==> src/rtl/serial_addsub.sv <==
// Bit-serial two's-complement add/subtract: one full-adder cell, one bit per cycle, NZCV flags.
// Latency: start accepted at edge k -> done pulses in the cycle after edge k+WIDTH.
// Backpressure: start is ignored while busy; a start during the done cycle is accepted back-to-back.
module serial_addsub #(
    parameter int WIDTH = 64
) (
    input  logic             clk,
    input  logic             reset,
    input  logic             start,
    input  logic             sub,
    input  logic [WIDTH-1:0] A,
    input  logic [WIDTH-1:0] B,
    output logic             busy,
    output logic             done,
    output logic [WIDTH-1:0] result,
    output logic             negative,
    output logic             zero,
    output logic             carry_out,
    output logic             overflow
);

    localparam int CW = $clog2(WIDTH);

    localparam logic [1:0] S_IDLE = 2'd0;
    localparam logic [1:0] S_RUN  = 2'd1;
    localparam logic [1:0] S_DONE = 2'd2;

    logic [1:0]       r_state;
    logic [WIDTH-1:0] r_opa;
    logic [WIDTH-1:0] r_opb;
    logic             r_carry;
    logic [CW-1:0]    r_count;
    logic             r_zacc;
    logic [WIDTH-1:0] r_result;
    logic             r_neg;
    logic             r_zero;
    logic             r_cout;
    logic             r_ovf;

    logic w_s;
    logic w_c;
    logic w_accept;
    logic w_run;
    logic w_last;

    // The single full-adder cell, fed from the low bits of the operand shifters.
    assign w_s      = r_opa[0] ^ r_opb[0] ^ r_carry;
    assign w_c      = (r_opa[0] & r_opb[0]) | (r_opa[0] & r_carry) | (r_opb[0] & r_carry);
    assign w_run    = (r_state == S_RUN);
    assign w_accept = start && ((r_state == S_IDLE) || (r_state == S_DONE));
    assign w_last   = (r_count == CW'(WIDTH - 1));

    // Control FSM: IDLE/DONE accept a start, RUN lasts exactly WIDTH cycles.
    always_ff @(posedge clk) begin
        if (reset) begin
            r_state <= S_IDLE;
        end else begin
            case (r_state)
                S_IDLE:  if (start) r_state <= S_RUN;
                S_RUN:   if (w_last) r_state <= S_DONE;
                S_DONE:  r_state <= start ? S_RUN : S_IDLE;
                default: r_state <= S_IDLE;
            endcase
        end
    end

    // Datapath: load operands on accept (subtract = A + ~B + 1), then shift one bit per RUN cycle.
    always_ff @(posedge clk) begin
        if (reset) begin
            r_opa    <= '0;
            r_opb    <= '0;
            r_carry  <= 1'b0;
            r_count  <= '0;
            r_zacc   <= 1'b0;
            r_result <= '0;
        end else if (w_accept) begin
            r_opa   <= A;
            r_opb   <= sub ? ~B : B;
            r_carry <= sub;
            r_count <= '0;
            r_zacc  <= 1'b0;
        end else if (w_run) begin
            r_opa    <= {1'b0, r_opa[WIDTH-1:1]};
            r_opb    <= {1'b0, r_opb[WIDTH-1:1]};
            r_result <= {w_s, r_result[WIDTH-1:1]};
            r_carry  <= w_c;
            r_zacc   <= r_zacc | w_s;
            r_count  <= r_count + CW'(1);
        end
    end

    // Flags latch on the MSB cycle; r_carry is then the carry into the MSB.
    always_ff @(posedge clk) begin
        if (reset) begin
            r_neg  <= 1'b0;
            r_zero <= 1'b0;
            r_cout <= 1'b0;
            r_ovf  <= 1'b0;
        end else if (w_run && w_last) begin
            r_neg  <= w_s;
            r_zero <= ~(r_zacc | w_s);
            r_cout <= w_c;
            r_ovf  <= r_carry ^ w_c;
        end
    end

    assign busy      = w_run;
    assign done      = (r_state == S_DONE);
    assign result    = r_result;
    assign negative  = r_neg;
    assign zero      = r_zero;
    assign carry_out = r_cout;
    assign overflow  = r_ovf;

endmodule

==> config.mk <==
export PLATFORM = asap7
export DESIGN_NAME = serial_addsub
export DESIGN_NICKNAME = d
export VERILOG_FILES = /design/src/rtl/serial_addsub.sv
export SDC_FILE = /design/constraint.sdc
export NUM_CORES = 1
export LEC_CHECK = 0
export ABC_AREA = 1
export BUFFER_PORTS_ARGS = -buffer_cell BUFx2_ASAP7_75t_R
export CAP_MARGIN = 20
export CORE_MARGIN = 0.75
export CORE_UTILIZATION = 45
export CORNER = BC
export DETAILED_ROUTE_END_ITERATION = 6
export PLACE_DENSITY = 0.71
export RECOVER_POWER = 100
export SLEW_MARGIN = 30
export SYNTH_ARGS = -nofsm -noshare
export SYNTH_HDL_FRONTEND = slang
export SYNTH_SLANG_ARGS = --single-unit
==> constraint.sdc <==
# times in ps, capacitances in fF
create_clock -name clk -period 239 [get_ports clk]
set_input_delay 11.95 -clock clk [delete_from_list [all_inputs] [get_ports clk]]
set_output_delay 11.95 -clock clk [all_outputs]
set_load 1 [all_outputs]
==> results.md, run 1 <==
* Run status: complete, but fails checks
* Failing checks: negative setup slack
* Syn nets at around 1,200
* Max Slew Vio Count at 0
* CP Cell Sequence: NAND2x2 -> BUFx6f -> OAI21x1 -> BUFx2 -> NOR3x1 -> BUFx2
* Setup TNS at -1.961 ps
* Post-Place Setup Slack at 18.70 ps
* Flops & latches, synth at approximately 210
* Gpl congestion at approximately 0.54
* Area leader, netlist: DFFHQNx1
* RR Startpoint: r_state[0]$_SDFFE_PP0P_
* Cell depth of the worst setup path at 6
* Clock root buffer: BUFx4
* Pleak at 124.9 nW
* Mapped Avg Cell Area at about 0.14 um^2
* Final Worst Setup Slack at -1.236 ps
* Clock share of power at around 30%
* Via Count at about 12,000
* H-tree depth at 1
* I/O pins at around 200
* Die span in x at ~20 um
* Routed wire per std cell at approximately 1.7 um
* CP Launch Point: r_state[0]$_SDFFE_PP0P_
* Worst Path Buf+Inv at 3
* IO buf count at 201
* Worst hold-check path type: primary input to flip-flop
* Synth top area share at approximately 40%
* Max Cap Viol at 0
* Slew HR at between 40% and 50%
* Overall routing resource usage at a little under a tenth
* DR iter-0 viols at around 230
* HPWL after DPL at 1781 um
* Crit path max-delay cell type: DFFHQNx2
* Largest stage delay, worst path at between 50 and 60 ps
* Placeable Area at 329.2 um^2
* DRC at 0
* Most area-consuming cells after synthesis: DFFHQNx1 40%, AND3x1 7.1%, XOR2x2 6.7%, NOR3x1 6.2%, AOI22x1 6.0%
* Clk buf depth at 3
* Die Height at slightly below 20 um
* Nets at roughly 1,800
* 1st-pass router iterations at 3
* CTS Buf Count at 25
* Skew final at between 5 and 6 ps
* Fmax at about 4200 MHz
* Number of synthesis warnings at 1
* Post-synthesis sequential area ratio at 40.09%
* Clock transition at path regs at between 10 and 15 ps
* Most Frequent Cell on Critical Path: BUFx2
* CP arrival at between 300 and 400 ps
* Mapped Cells at ~1,100
* Crit share post-route at 100.5%
* Layout cell share with drive strength beyond 1 at between 40% and 50%
* Vias in the first global route at approximately 11,000
* Reg power frac at between 40 and 50%
* Rows at 67
* Compound-cell area share of the yosys netlist at between 20% and 30%
* Power Internal at 2.493 mW
* Worst vdd ir at 0.004612 V
* Gate power share at 27.7%
* Vias per inst at ~6.4
* Worst-path maximum fanout at 86
* Largest family of logic cells by synthesized area: compound AO/OA/AOI/OAI gates
* CTS tree: built
* Die ar. at around 390 um^2
* Grt ovf at 0
* Worst Reg-to-Reg Cells at 6
* Switching part of the total at roughly 29%
* Area of the mapped netlist at between 100 and 150 um^2
* Post-synth cell types at 30
* Initial core utilization at ~46%
* Post-CTS Setup Inserts at 0
* Setup crit end kind: flip-flop
* Largest delay share family, worst path: buffers and inverters
* Largest net degree at the start of global routing at 87
* Post-synthesis adder-cell area fraction at 0.1362%
* Final setup viols at 2
* XOR/XNOR Fraction of Synth Area at under 10%
* R2r endpoint: r_opa[48]$_SDFFE_PP0P_
* Switch Pwr at roughly 0.99 mW
* CP required at just over 300 ps
* Area growth, synth to finish at 35.32%
* First-pass GRT wire length at 4928 um
* Simple-gate share of the synthesized area at just under 20%
* PwrDens at between 15,000 and 20,000 nW/um^2
* Total clock sinks at between 200 and 250
* Drt total wl at ~3200 um
* Crit path to: r_opa[48]$_SDFFE_PP0P_
* Final Hold Viols at 0
* R2R setup slack at -1 ps
* Worst skew pair latency at between 70 and 80 ps
* RSZ-0062 raised after global routing: false
* Startpoint Class: flip-flop
* Minimum clock period at around 240 ps
* Ant diodes at 0
* Worst slew pin tran at around 180 ps
* Critical path type: flip-flop to flip-flop
* Detail Route Antenna Nets at 0
cell usage in the layout, fill, tap and decap left out, types with 4 or more instances in the layout:
cell      synthesis  layout
BUFx8             0      22
BUFx3             5       7
NOR3x1           58      58
BUFx2            71     677
BUFx6f            3      12
AOI22x1          62      62
NAND2x1          72      75
NOR2x1           17      16
NAND3x1           4       4
AND3x1          121     121
OAI21x1          63      63
OA21x2            6       6
XOR2x2           63      63
DFFHQNx1        206     204
AO22x1           65      65
INVx1           140     140
AO21x1            6       6
AOI21x1          72      72
synthesized netlist by cell type, drive strengths merged:
library cell    n
AND3          121
NOR2           17
AOI211          3
BUF            90
AO21            6
OA21            6
AND2            3
OA211           2
XOR2           63
NAND2          76
NAND3           4
AOI21          72
AO22           65
XNOR2           3
NOR3           58
OAI22           1
OAI21          63
OR2             3
FA              1
INV           143
DFFHQN        206
AOI22          62
through the flow:
| stage | power [mW] | utilization (%) | instance area (um^2) | hold WS [ps] | instances |
|---|---|---|---|---|---|
| CTS | 3.398 | 57.53 | 189.4 | -31.22 | 1657 |
| global route | 3.581 | 61.58 | 202.7 | 0.8766 | 1840 |
| detailed placement | 2.252 | 49.63 | 163.4 | 28.86 | 1338 |
| global placement | 2.250 | 49.63 | 163.4 | 28.58 | 1338 |
| finish | 3.487 | 61.58 | 202.7 | 3.832 | 1840 |
| floorplan | 2.172 | - | 149.8 | 14.46 | 1068 |
cell type report:
cell class | instances | area [um^2]
clock buffer | 40 | 5.540
timing repair buffer | 686 | 51.23
clock inverter | 2 | 0.1750
sequential | 206 | 60.10
fill | 1504 | 126.5
inverter | 143 | 6.328
tap | 134 | 3.907
multi-input combinational | 629 | 75.45
power groups by stage:
stage	Clock (mW)	Sequential [mW]	Combinational [mW]
floorplan	0	1.52	0.657
global placement	0	1.52	0.728
detailed placement	0	1.52	0.730
CTS	1.05	1.48	0.868
global route	1.08	1.49	1.01
finish	1.03	1.49	0.967
flip-flops by register name, indices dropped and copies added, names as in the netlist:
name / cells
r_opb: 64
r_zacc: 1
carry_out: 1
overflow: 1
r_count: 6
r_state: 2
result: 64
r_opa: 64
zero: 1
negative: 1
r_carry: 1
metal layers:
metal / up-vias / GRT usage (%) / wire length [um] / part of all wire [%]
M7: - / 0 / 0 / 0
M6: 0 / 0 / 0 / 0
M5: 0 / 2.268 / 122 / 3.8
M4: 145 / 2.318 / 273 / 8.6
M3: 654 / 18.86 / 1584 / 50
M2: 6229 / 21.73 / 1198 / 38
M1: 4824 / - / - / -
kinds of logic after synthesis:
| logic type | after synthesis |
|---|---|
| xor+xnor | 66 |
| buf+inv | 233 |
| compound gates | 280 |
| flops | 206 |
| simple gates | 282 |
| fa+ha+maj | 1 |
how the worst min path moves through the flow:
| stage | from | to | slack [ps] | depth (start not counted) |
|---|---|---|---|---|
| 6_report | reset | negative$_SDFFE_PP0P_ | 4 | 5 |
| 5_1_grt | A[27] | r_opa[27]$_SDFFE_PP0P_ | 0.9 | 7 |
| 4_1_cts | B[8] | r_opb[8]$_SDFFE_PP0P_ | -31 | 4 |
| 3_5_place_dp | A[0] | r_opa[0]$_SDFFE_PP0P_ | 29 | 3 |
| 3_3_place_gp | A[0] | r_opa[0]$_SDFFE_PP0P_ | 29 | 3 |
| 2_1_floorplan | A[0] | r_opa[0]$_SDFFE_PP0P_ | 14 | 2 |
worst reg2reg max path, stage delays in order (launching register included):
cell      delay (ps)
DFFHQNx2          58
NAND2x2           29
BUFx6f            32
OAI21x1           69
BUFx2             21
NOR3x1            10
BUFx2             14
what timing repair did:
item / 4_1_cts / 5_1_grt
endpoints found under the hold margin: 134 / 66
resized for setup: 6 / 5
hold buffers: 277 / 182
setup endpoints to repair: 2 / 2
Power figures use the tool's default switching activity.
==> inputs of run 2 (changes only) <==
--- a/config.mk
+++ b/config.mk
@@ -5,7 +5,6 @@
 export SDC_FILE = /design/constraint.sdc
 export NUM_CORES = 1
 export LEC_CHECK = 0
-export ABC_AREA = 1
 export BUFFER_PORTS_ARGS = -buffer_cell BUFx2_ASAP7_75t_R
 export CAP_MARGIN = 20
 export CORE_MARGIN = 0.75
@@ -14,6 +13,7 @@
 export DETAILED_ROUTE_END_ITERATION = 6
 export PLACE_DENSITY = 0.71
 export RECOVER_POWER = 100
+export REMOVE_ABC_BUFFERS = 1
 export SLEW_MARGIN = 30
 export SYNTH_ARGS = -nofsm -noshare
 export SYNTH_HDL_FRONTEND = slang
==> run 2 against run 1 <==
  * The run still ends with negative setup slack unresolved
  * Die area grew 0.55%
  * Clock skew grew 0.68 ps
  * Sequential share of layout area grew 0.094 points
  * Sequential cell count is the same
  * Clock-buffer cell count is the same
  * Largest cell class unchanged
==> results.md, run 2 <==
* Run status: complete, but fails checks
* Failing checks: negative setup slack
* Most area-consuming cells after synthesis: DFFHQNx1 40%, OA21x2 8.5%, AND3x1 7.3%, AOI211x1 7.1%, XNOR2x2 6.8%
* Startpoint Class: flip-flop
* I/O pins at roughly 200
* Nets at ~1,800
* Worst hold-check path type: primary input to flip-flop
* CTS Buf Count at 25
* Vias per inst at roughly 7
* Largest delay share family, worst path: compound AO/OA/AOI/OAI gates
* IO buf count at roughly 200
* Worst vdd ir at 0.004908 V
* Switch Pwr at between 0.9 and 1 mW
* Area of the mapped netlist at approximately 150 um^2
* Fmax at 3599 MHz
* Top-count cell post-synth: DFFHQNx1
* Switching part of the total at approximately a quarter
* CP Launch Point: r_state[0]$_SDFFE_PP0P_
* H-tree depth at 1
* Die ar. at just under 400 um^2
* Minimum clock period at around 280 ps
* HPWL after DPL at 1916 um
* RR Startpoint: r_state[0]$_SDFFE_PP0P_
* Rows at 67
* Post-synth cell types at 31
* Via Count at around 13,000
* Pleak at about 120 nW
* First-pass GRT wire length at 5179 um
* Power Internal at ~2.6 mW
* Clock share of power at a little under a third
* Clk buf depth at 3
* Total Power at about 3.5 mW
* CTS tree: built
* Max Slew Vio Count at 0
* Worst slew pin tran at just over 200 ps
* Mapped Cells at roughly 1,100
* Vias in the first global route at 11,140
* Initial core utilization at a little under half
* CP arrival at roughly 340 ps
* DR WL M4 at about 320 um
* Reg power frac at between 40 and 50%
* Die span in x at between 15 and 20 um
* Number of synthesis warnings at 1
* Max Cap Viol at 0
* Crit path max-delay cell type: DFFHQNx2
* Area leader, netlist: DFFHQNx1
* Routed wire per std cell at roughly 1.9 um
* Critical path type: flip-flop to flip-flop
* Most common cell after layout, fill and taps aside: BUFx2
* Main flop type after synthesis: DFFHQNx1
* Clock root buffer: BUFx4
* DRC at 0
* Post-synthesis sequential area ratio at between 30% and 40%
* Flops & latches, synth at 206
* Grt ovf at 0
* DR iter-0 viols at 340
* Fill count at between 1,000 and 1,500
* Top layer in use: M5
* Ant diodes at 0
* 1st-pass router iterations at 4
* M2 WL at between 1000 and 1500 um
* Final Hold Viols at 0
* Worst Path Buf+Inv at 4
* Clock transition at path regs at between 10 and 15 ps
* Synth top cells by count: 206 x DFFHQNx1, 126 x AND3x1, 126 x OA21x2, 86 x BUFx2, 74 x INVx1
* Final Worst Setup Slack at -38.82 ps
* CP required at 305 ps
* Skew final at 6.126 ps
* Setup crit end kind: flip-flop
* Largest net degree at the start of global routing at ~100
* Gpl congestion at around 0.55
* Drt total wl at between 3000 and 4000 um
* Total clock sinks at about 210
* Commonest cells after routing, fill and taps aside: 638 x BUFx2, 204 x DFFHQNx1, 126 x AND3x1, 126 x OA21x2, 73 x INVx1
* Gate power share at a little over a quarter
* Async S/R FF share, synth at 0%
* Slew HR at between 30% and 40%
* Overall routing resource usage at about a tenth
* Synth top area share at 39.86%
* Largest stage delay, worst path at roughly 46 ps
* Mapped Avg Cell Area at around 0.14 um^2
* Worst skew pair latency at around 73 ps
* CP Cell Sequence: INVx4 -> NAND2x2 -> BUFx24 -> BUFx16f -> AOI211x1 -> OA21x2 -> BUFx2
* Detail Route Antenna Nets at 0
* Routed length on M3 at about 1800 um
* Final setup viols at 31
* Crit share post-route at 116.2%
* Area growth, synth to finish at 34.09%
* PwrDens at 17,530 nW/um^2
* Setup TNS at -581.6 ps
* Hold WS at roughly 2.5 ps
* Layout cell share with drive strength beyond 1 at ~60%
* Die Height at about 20 um
* Placeable Area at 330.2 um^2
* Hold path startpoint: A[25]
* Worst-path maximum fanout at 96
-- run 2: changes by cell type after synthesis, sizes merged, moves of 61 or more --
cell / before / now
AO22: 65 / 0
OA21: 6 / 126
XNOR2: 3 / 64
OAI22: 1 / 63
NAND2: 76 / 5
AOI22: 62 / 0
AOI21: 72 / 2
XOR2: 63 / 2
OA211: 2 / 68
INV: 143 / 77
-- run 2: cell type report --
class	instances	area [um^2]	area share [%]
tap	134	3.907	1.933
clock inverter	1	0.07290	0.03607
inverter	77	3.499	1.731
clock buffer	40	5.832	2.886
timing repair buffer	665	50.72	25.10
multi-input combinational	681	77.96	38.58
sequential	206	60.10	29.74
-- run 2: tightest hold or removal path, stage by stage --
cell    delay (ps)
BUFx2           11
BUFx2           12
BUFx2           12
AND3x1          10
BUFx2           12
OA21x2          15
-- run 2: cells by family after synthesis --
logic type / synth area share (%)
AOI/OAI and AO/OA: 31.61
buffers and inverters: 8.465
adders and majority gates: 0.1354
xor gates and xnor gates: 7.023
and+or+nand+nor: 12.91
DFF: 39.86
-- run 2: worst paths after layout --
check,end,slack (ps),cells after the start
setup reg to reg,r_opa[55]$_SDFFE_PP0P_,-39,7
hold / removal,r_opa[25]$_SDFFE_PP0P_,2,6
hold reg to reg,r_opa[26]$_SDFFE_PP0P_,37,1
setup / recovery,r_opa[55]$_SDFFE_PP0P_,-39,7
-- run 2: layer usage --
layer,GRT usage [%],up-vias
M1,-,4946
M2,23.59,6738
M3,19.93,711
M4,2.229,114
M5,1.476,0
M6,0,0
M7,0,-
-- run 2: per-stage QoR --
| step | instance area [um^2] | setup WS [ps] | cells | utilization (%) |
|---|---|---|---|---|
| after floorplan | 141.4 | -528.1 | 964 | - |
| after global placement | 164.3 | 40.23 | 1330 | 49.75 |
| after detailed placement | 164.3 | 37.92 | 1330 | 49.75 |
| after CTS | 190.4 | 1.137 | 1648 | 57.66 |
| after global routing | 202.1 | -11.24 | 1804 | 61.21 |
| final | 202.1 | -38.82 | 1804 | 61.21 |
-- run 2: what timing repair did --
item / 4_1_cts / 5_1_grt
endpoints found under the hold margin: 135 / 57
gates resized for setup: 0 / 2
setup buffers: 0 / 2
hold buffers: 277 / 153
setup endpoints to repair: 0 / 2
-- run 2: power by group through the flow --
stage | clock, mW | sequential, mW | combinational (mW)
finish | 1.07 | 1.52 | 0.950
global route | 1.12 | 1.53 | 0.989
CTS | 1.07 | 1.52 | 0.859
detailed placement | 0 | 1.56 | 0.744
global placement | 0 | 1.56 | 0.740
floorplan | 0 | 1.56 | 0.632
==> inputs of run 3 (changes only) <==
==> constraint.sdc (replaced) <==
# times in ps, capacitances in fF
create_clock -name clk -period 239 [get_ports clk]
set_input_delay 23.9 -clock clk [delete_from_list [all_inputs] [get_ports clk]]
set_output_delay 23.9 -clock clk [all_outputs]
set_load 1 [all_outputs]
==> run 3 against run 2 <==
  * The flow still finishes with violations (negative setup slack)
  * Sequential power hardly changed
  * Core utilization is 3.2 points lower
  * Sequential cell count stayed put
  * Via count is 5.6% lower
  * Setup slack better by 29 ps
  * Sequential share of layout area is 1.6 points higher
  * Highest routed layer unchanged
  * Largest power group unchanged
  * Clock skew is 0.74 ps lower
  * Cell area is 5.2% lower
  * Clock power hardly changed
  * Combinational power is 9.4% lower
  * Critical path type unchanged
  * Total power is 2.8% lower
==> results.md, run 3 (synthesized netlist as in run 2, its figures left out) <==
* I/O pins at slightly above 200
* Routed length on M3 at 1569 um
* First-pass GRT wire length at roughly 5100 um
* Die Height at 19.80 um
* IO buf count at between 200 and 250
* CP arrival at approximately 310 ps
* Ant diodes at 0
* Layout cell share with drive strength beyond 1 at a little under three fifths
* Nets at approximately 1,600
* Utilization after layout at roughly 58%
* 1st-pass router iterations at 4
* DR iter-0 viols at ~350
* PwrDens at about 18,000 nW/um^2
* Worst vdd ir at about 0.0050 V
* HPWL after DPL at roughly 1900 um
* Vias per inst at roughly 7.1
* Setup crit end kind: flip-flop
* Area growth, synth to finish at 27.11%
* Commonest cells after routing, fill and taps aside: 508 x BUFx2, 204 x DFFHQNx1, 126 x AND3x1, 126 x OA21x2, 73 x INVx1
* Drt total wl at 3220 um
* Largest stage delay, worst path at approximately 46 ps
* Clock root buffer: BUFx4
* CTS Buf Count at 24
* Hold WS at approximately 3.4 ps
* DRC at 0
* Crit path max-delay cell type: DFFHQNx2
* Die ar. at around 390 um^2
* M2 WL at ~1300 um
* Initial core utilization at 45.65%
* Overall routing resource usage at 9.702%
* Clk buf depth at 3
* Clock transition at path regs at between 10 and 15 ps
* Failing checks: negative setup slack
* Final non-filler cell total at between 1,500 and 2,000
* Post-placement cell count at between 1,000 and 1,500
* Most common cell after layout, fill and taps aside: BUFx2
* Slew HR at a little under a third
* Detail Route Antenna Nets at 0
* Gpl congestion at ~0.53
* Post-Place Setup Slack at around 46 ps
* Switch Pwr at 0.9072 mW
* Vias in the first global route at about 11,000
* Run status: complete, but fails checks
* Critical path type: flip-flop to flip-flop
* Fmax at between 4000 and 5000 MHz
* Worst slew pin tran at ~220 ps
* Routed wire per std cell at 1.933 um
* Final Hold Viols at 0
* Setup TNS at -9.365 ps
* CTS tree: built
* Largest delay share family, worst path: buffers and inverters
* Power Internal at 2.535 mW
* Rows at between 60 and 70
* Final setup viols at 1
* Switching part of the total at approximately a quarter
* Max Cap Viol at 0
* Via Count at roughly 12,000
* Worst hold-check path type: primary input to flip-flop
* H-tree depth at 1
* Clock share of power at 30.8%
* Die span in x at between 15 and 20 um
* CP Cell Sequence: BUFx3 -> AND2x4 -> BUFx6f -> NOR2x1 -> AO21x1 -> BUFx2 -> AND3x1
* Worst Path Buf+Inv at 3
* Reg power frac at between 40% and 50%
* Max Slew Vio Count at 0
* Total clock sinks at roughly 200
* Skew final at 5.385 ps
* CP required at 298 ps
* Minimum clock period at about 250 ps
* Crit share post-route at 103.9%
* Startpoint Class: flip-flop
* Final Worst Setup Slack at -9.365 ps
* Worst skew pair latency at approximately 71 ps
* Grt ovf at 0
* Largest net degree at the start of global routing at around 110
* Gate power share at 25.0%
* Worst-path maximum fanout at 67
* DR WL M4 at approximately 330 um
* Placeable Area at about 330 um^2
* Pleak at about 120 nW
-- run 3: cell types whose count changed in the layout (fill, tap and decap cells not counted) --
cell	change
BUFx10	-1
BUFx16f	-1
BUFx6f	-5
BUFx4f	-2
BUFx3	+1
BUFx2	-130
INVx4	-1
BUFx24	+1
-- run 3: power by group through the flow --
stage	Clock [mW]	Sequential, mW	Combinational [mW]
after floorplan	0	1.56	0.632
after global placement	0	1.56	0.738
after detailed placement	0	1.56	0.743
after CTS	1.07	1.52	0.840
after global routing	1.11	1.53	0.899
final	1.06	1.52	0.861
-- run 3: timing repair --
action                                  in CTS  in global routing
hold buffers                               266                 29
endpoints found under the setup margin       1                  1
endpoints found under the hold margin      131                 29
setup buffers                                0                  1
pin swaps                                    0                  1
resized for setup                            1                  1
-- run 3: area by class of cell --
| class | instances | area [um^2] |
|---|---|---|
| Sequential cell | 206 | 60.10 |
| Timing Repair Buffer | 526 | 40.23 |
| Multi-Input combinational cell | 681 | 77.96 |
| Inverter | 77 | 3.485 |
| Fill cell | 1468 | 138.6 |
| Clock buffer | 42 | 5.890 |
| Tap cell | 134 | 3.907 |
-- run 3: final timing paths --
check / start / cells after the start / slack [ps] / end
max reg2reg: r_state[0]$_SDFFE_PP0P_ / 7 / -9 / r_opa[63]$_SDFFE_PP0P_
min reg2reg: r_opa[26]$_SDFFE_PP0P_ / 1 / 37 / r_opa[26]$_SDFFE_PP0P_
min: A[38] / 5 / 3 / r_opa[38]$_SDFFE_PP0P_
max: r_state[0]$_SDFFE_PP0P_ / 7 / -9 / r_opa[63]$_SDFFE_PP0P_
-- run 3: routing by layer --
metal | vias to the layer above | global-route usage, % | share of wire, %
M5 | 0 | 1.486 | 2.2
M7 | - | 0 | 0
M6 | 0 | 0 | 0
M2 | 6339 | 23.69 | 39
M3 | 703 | 19.61 | 49
M4 | 102 | 2.279 | 10
M1 | 4668 | - | -
-- run 3: tightest hold or removal path: stages --
cell and delay [ps]:
BUFx2 10, BUFx2 12, BUFx2 12, AND3x1 11
OA21x2 16
-- run 3: per-stage QoR --
step | instance area (um^2) | total power [mW]
after floorplan | 141.4 | 2.193
after global placement | 164.0 | 2.298
after detailed placement | 164.0 | 2.303
after CTS | 189.4 | 3.435
after global routing | 191.6 | 3.537
final | 191.6 | 3.442
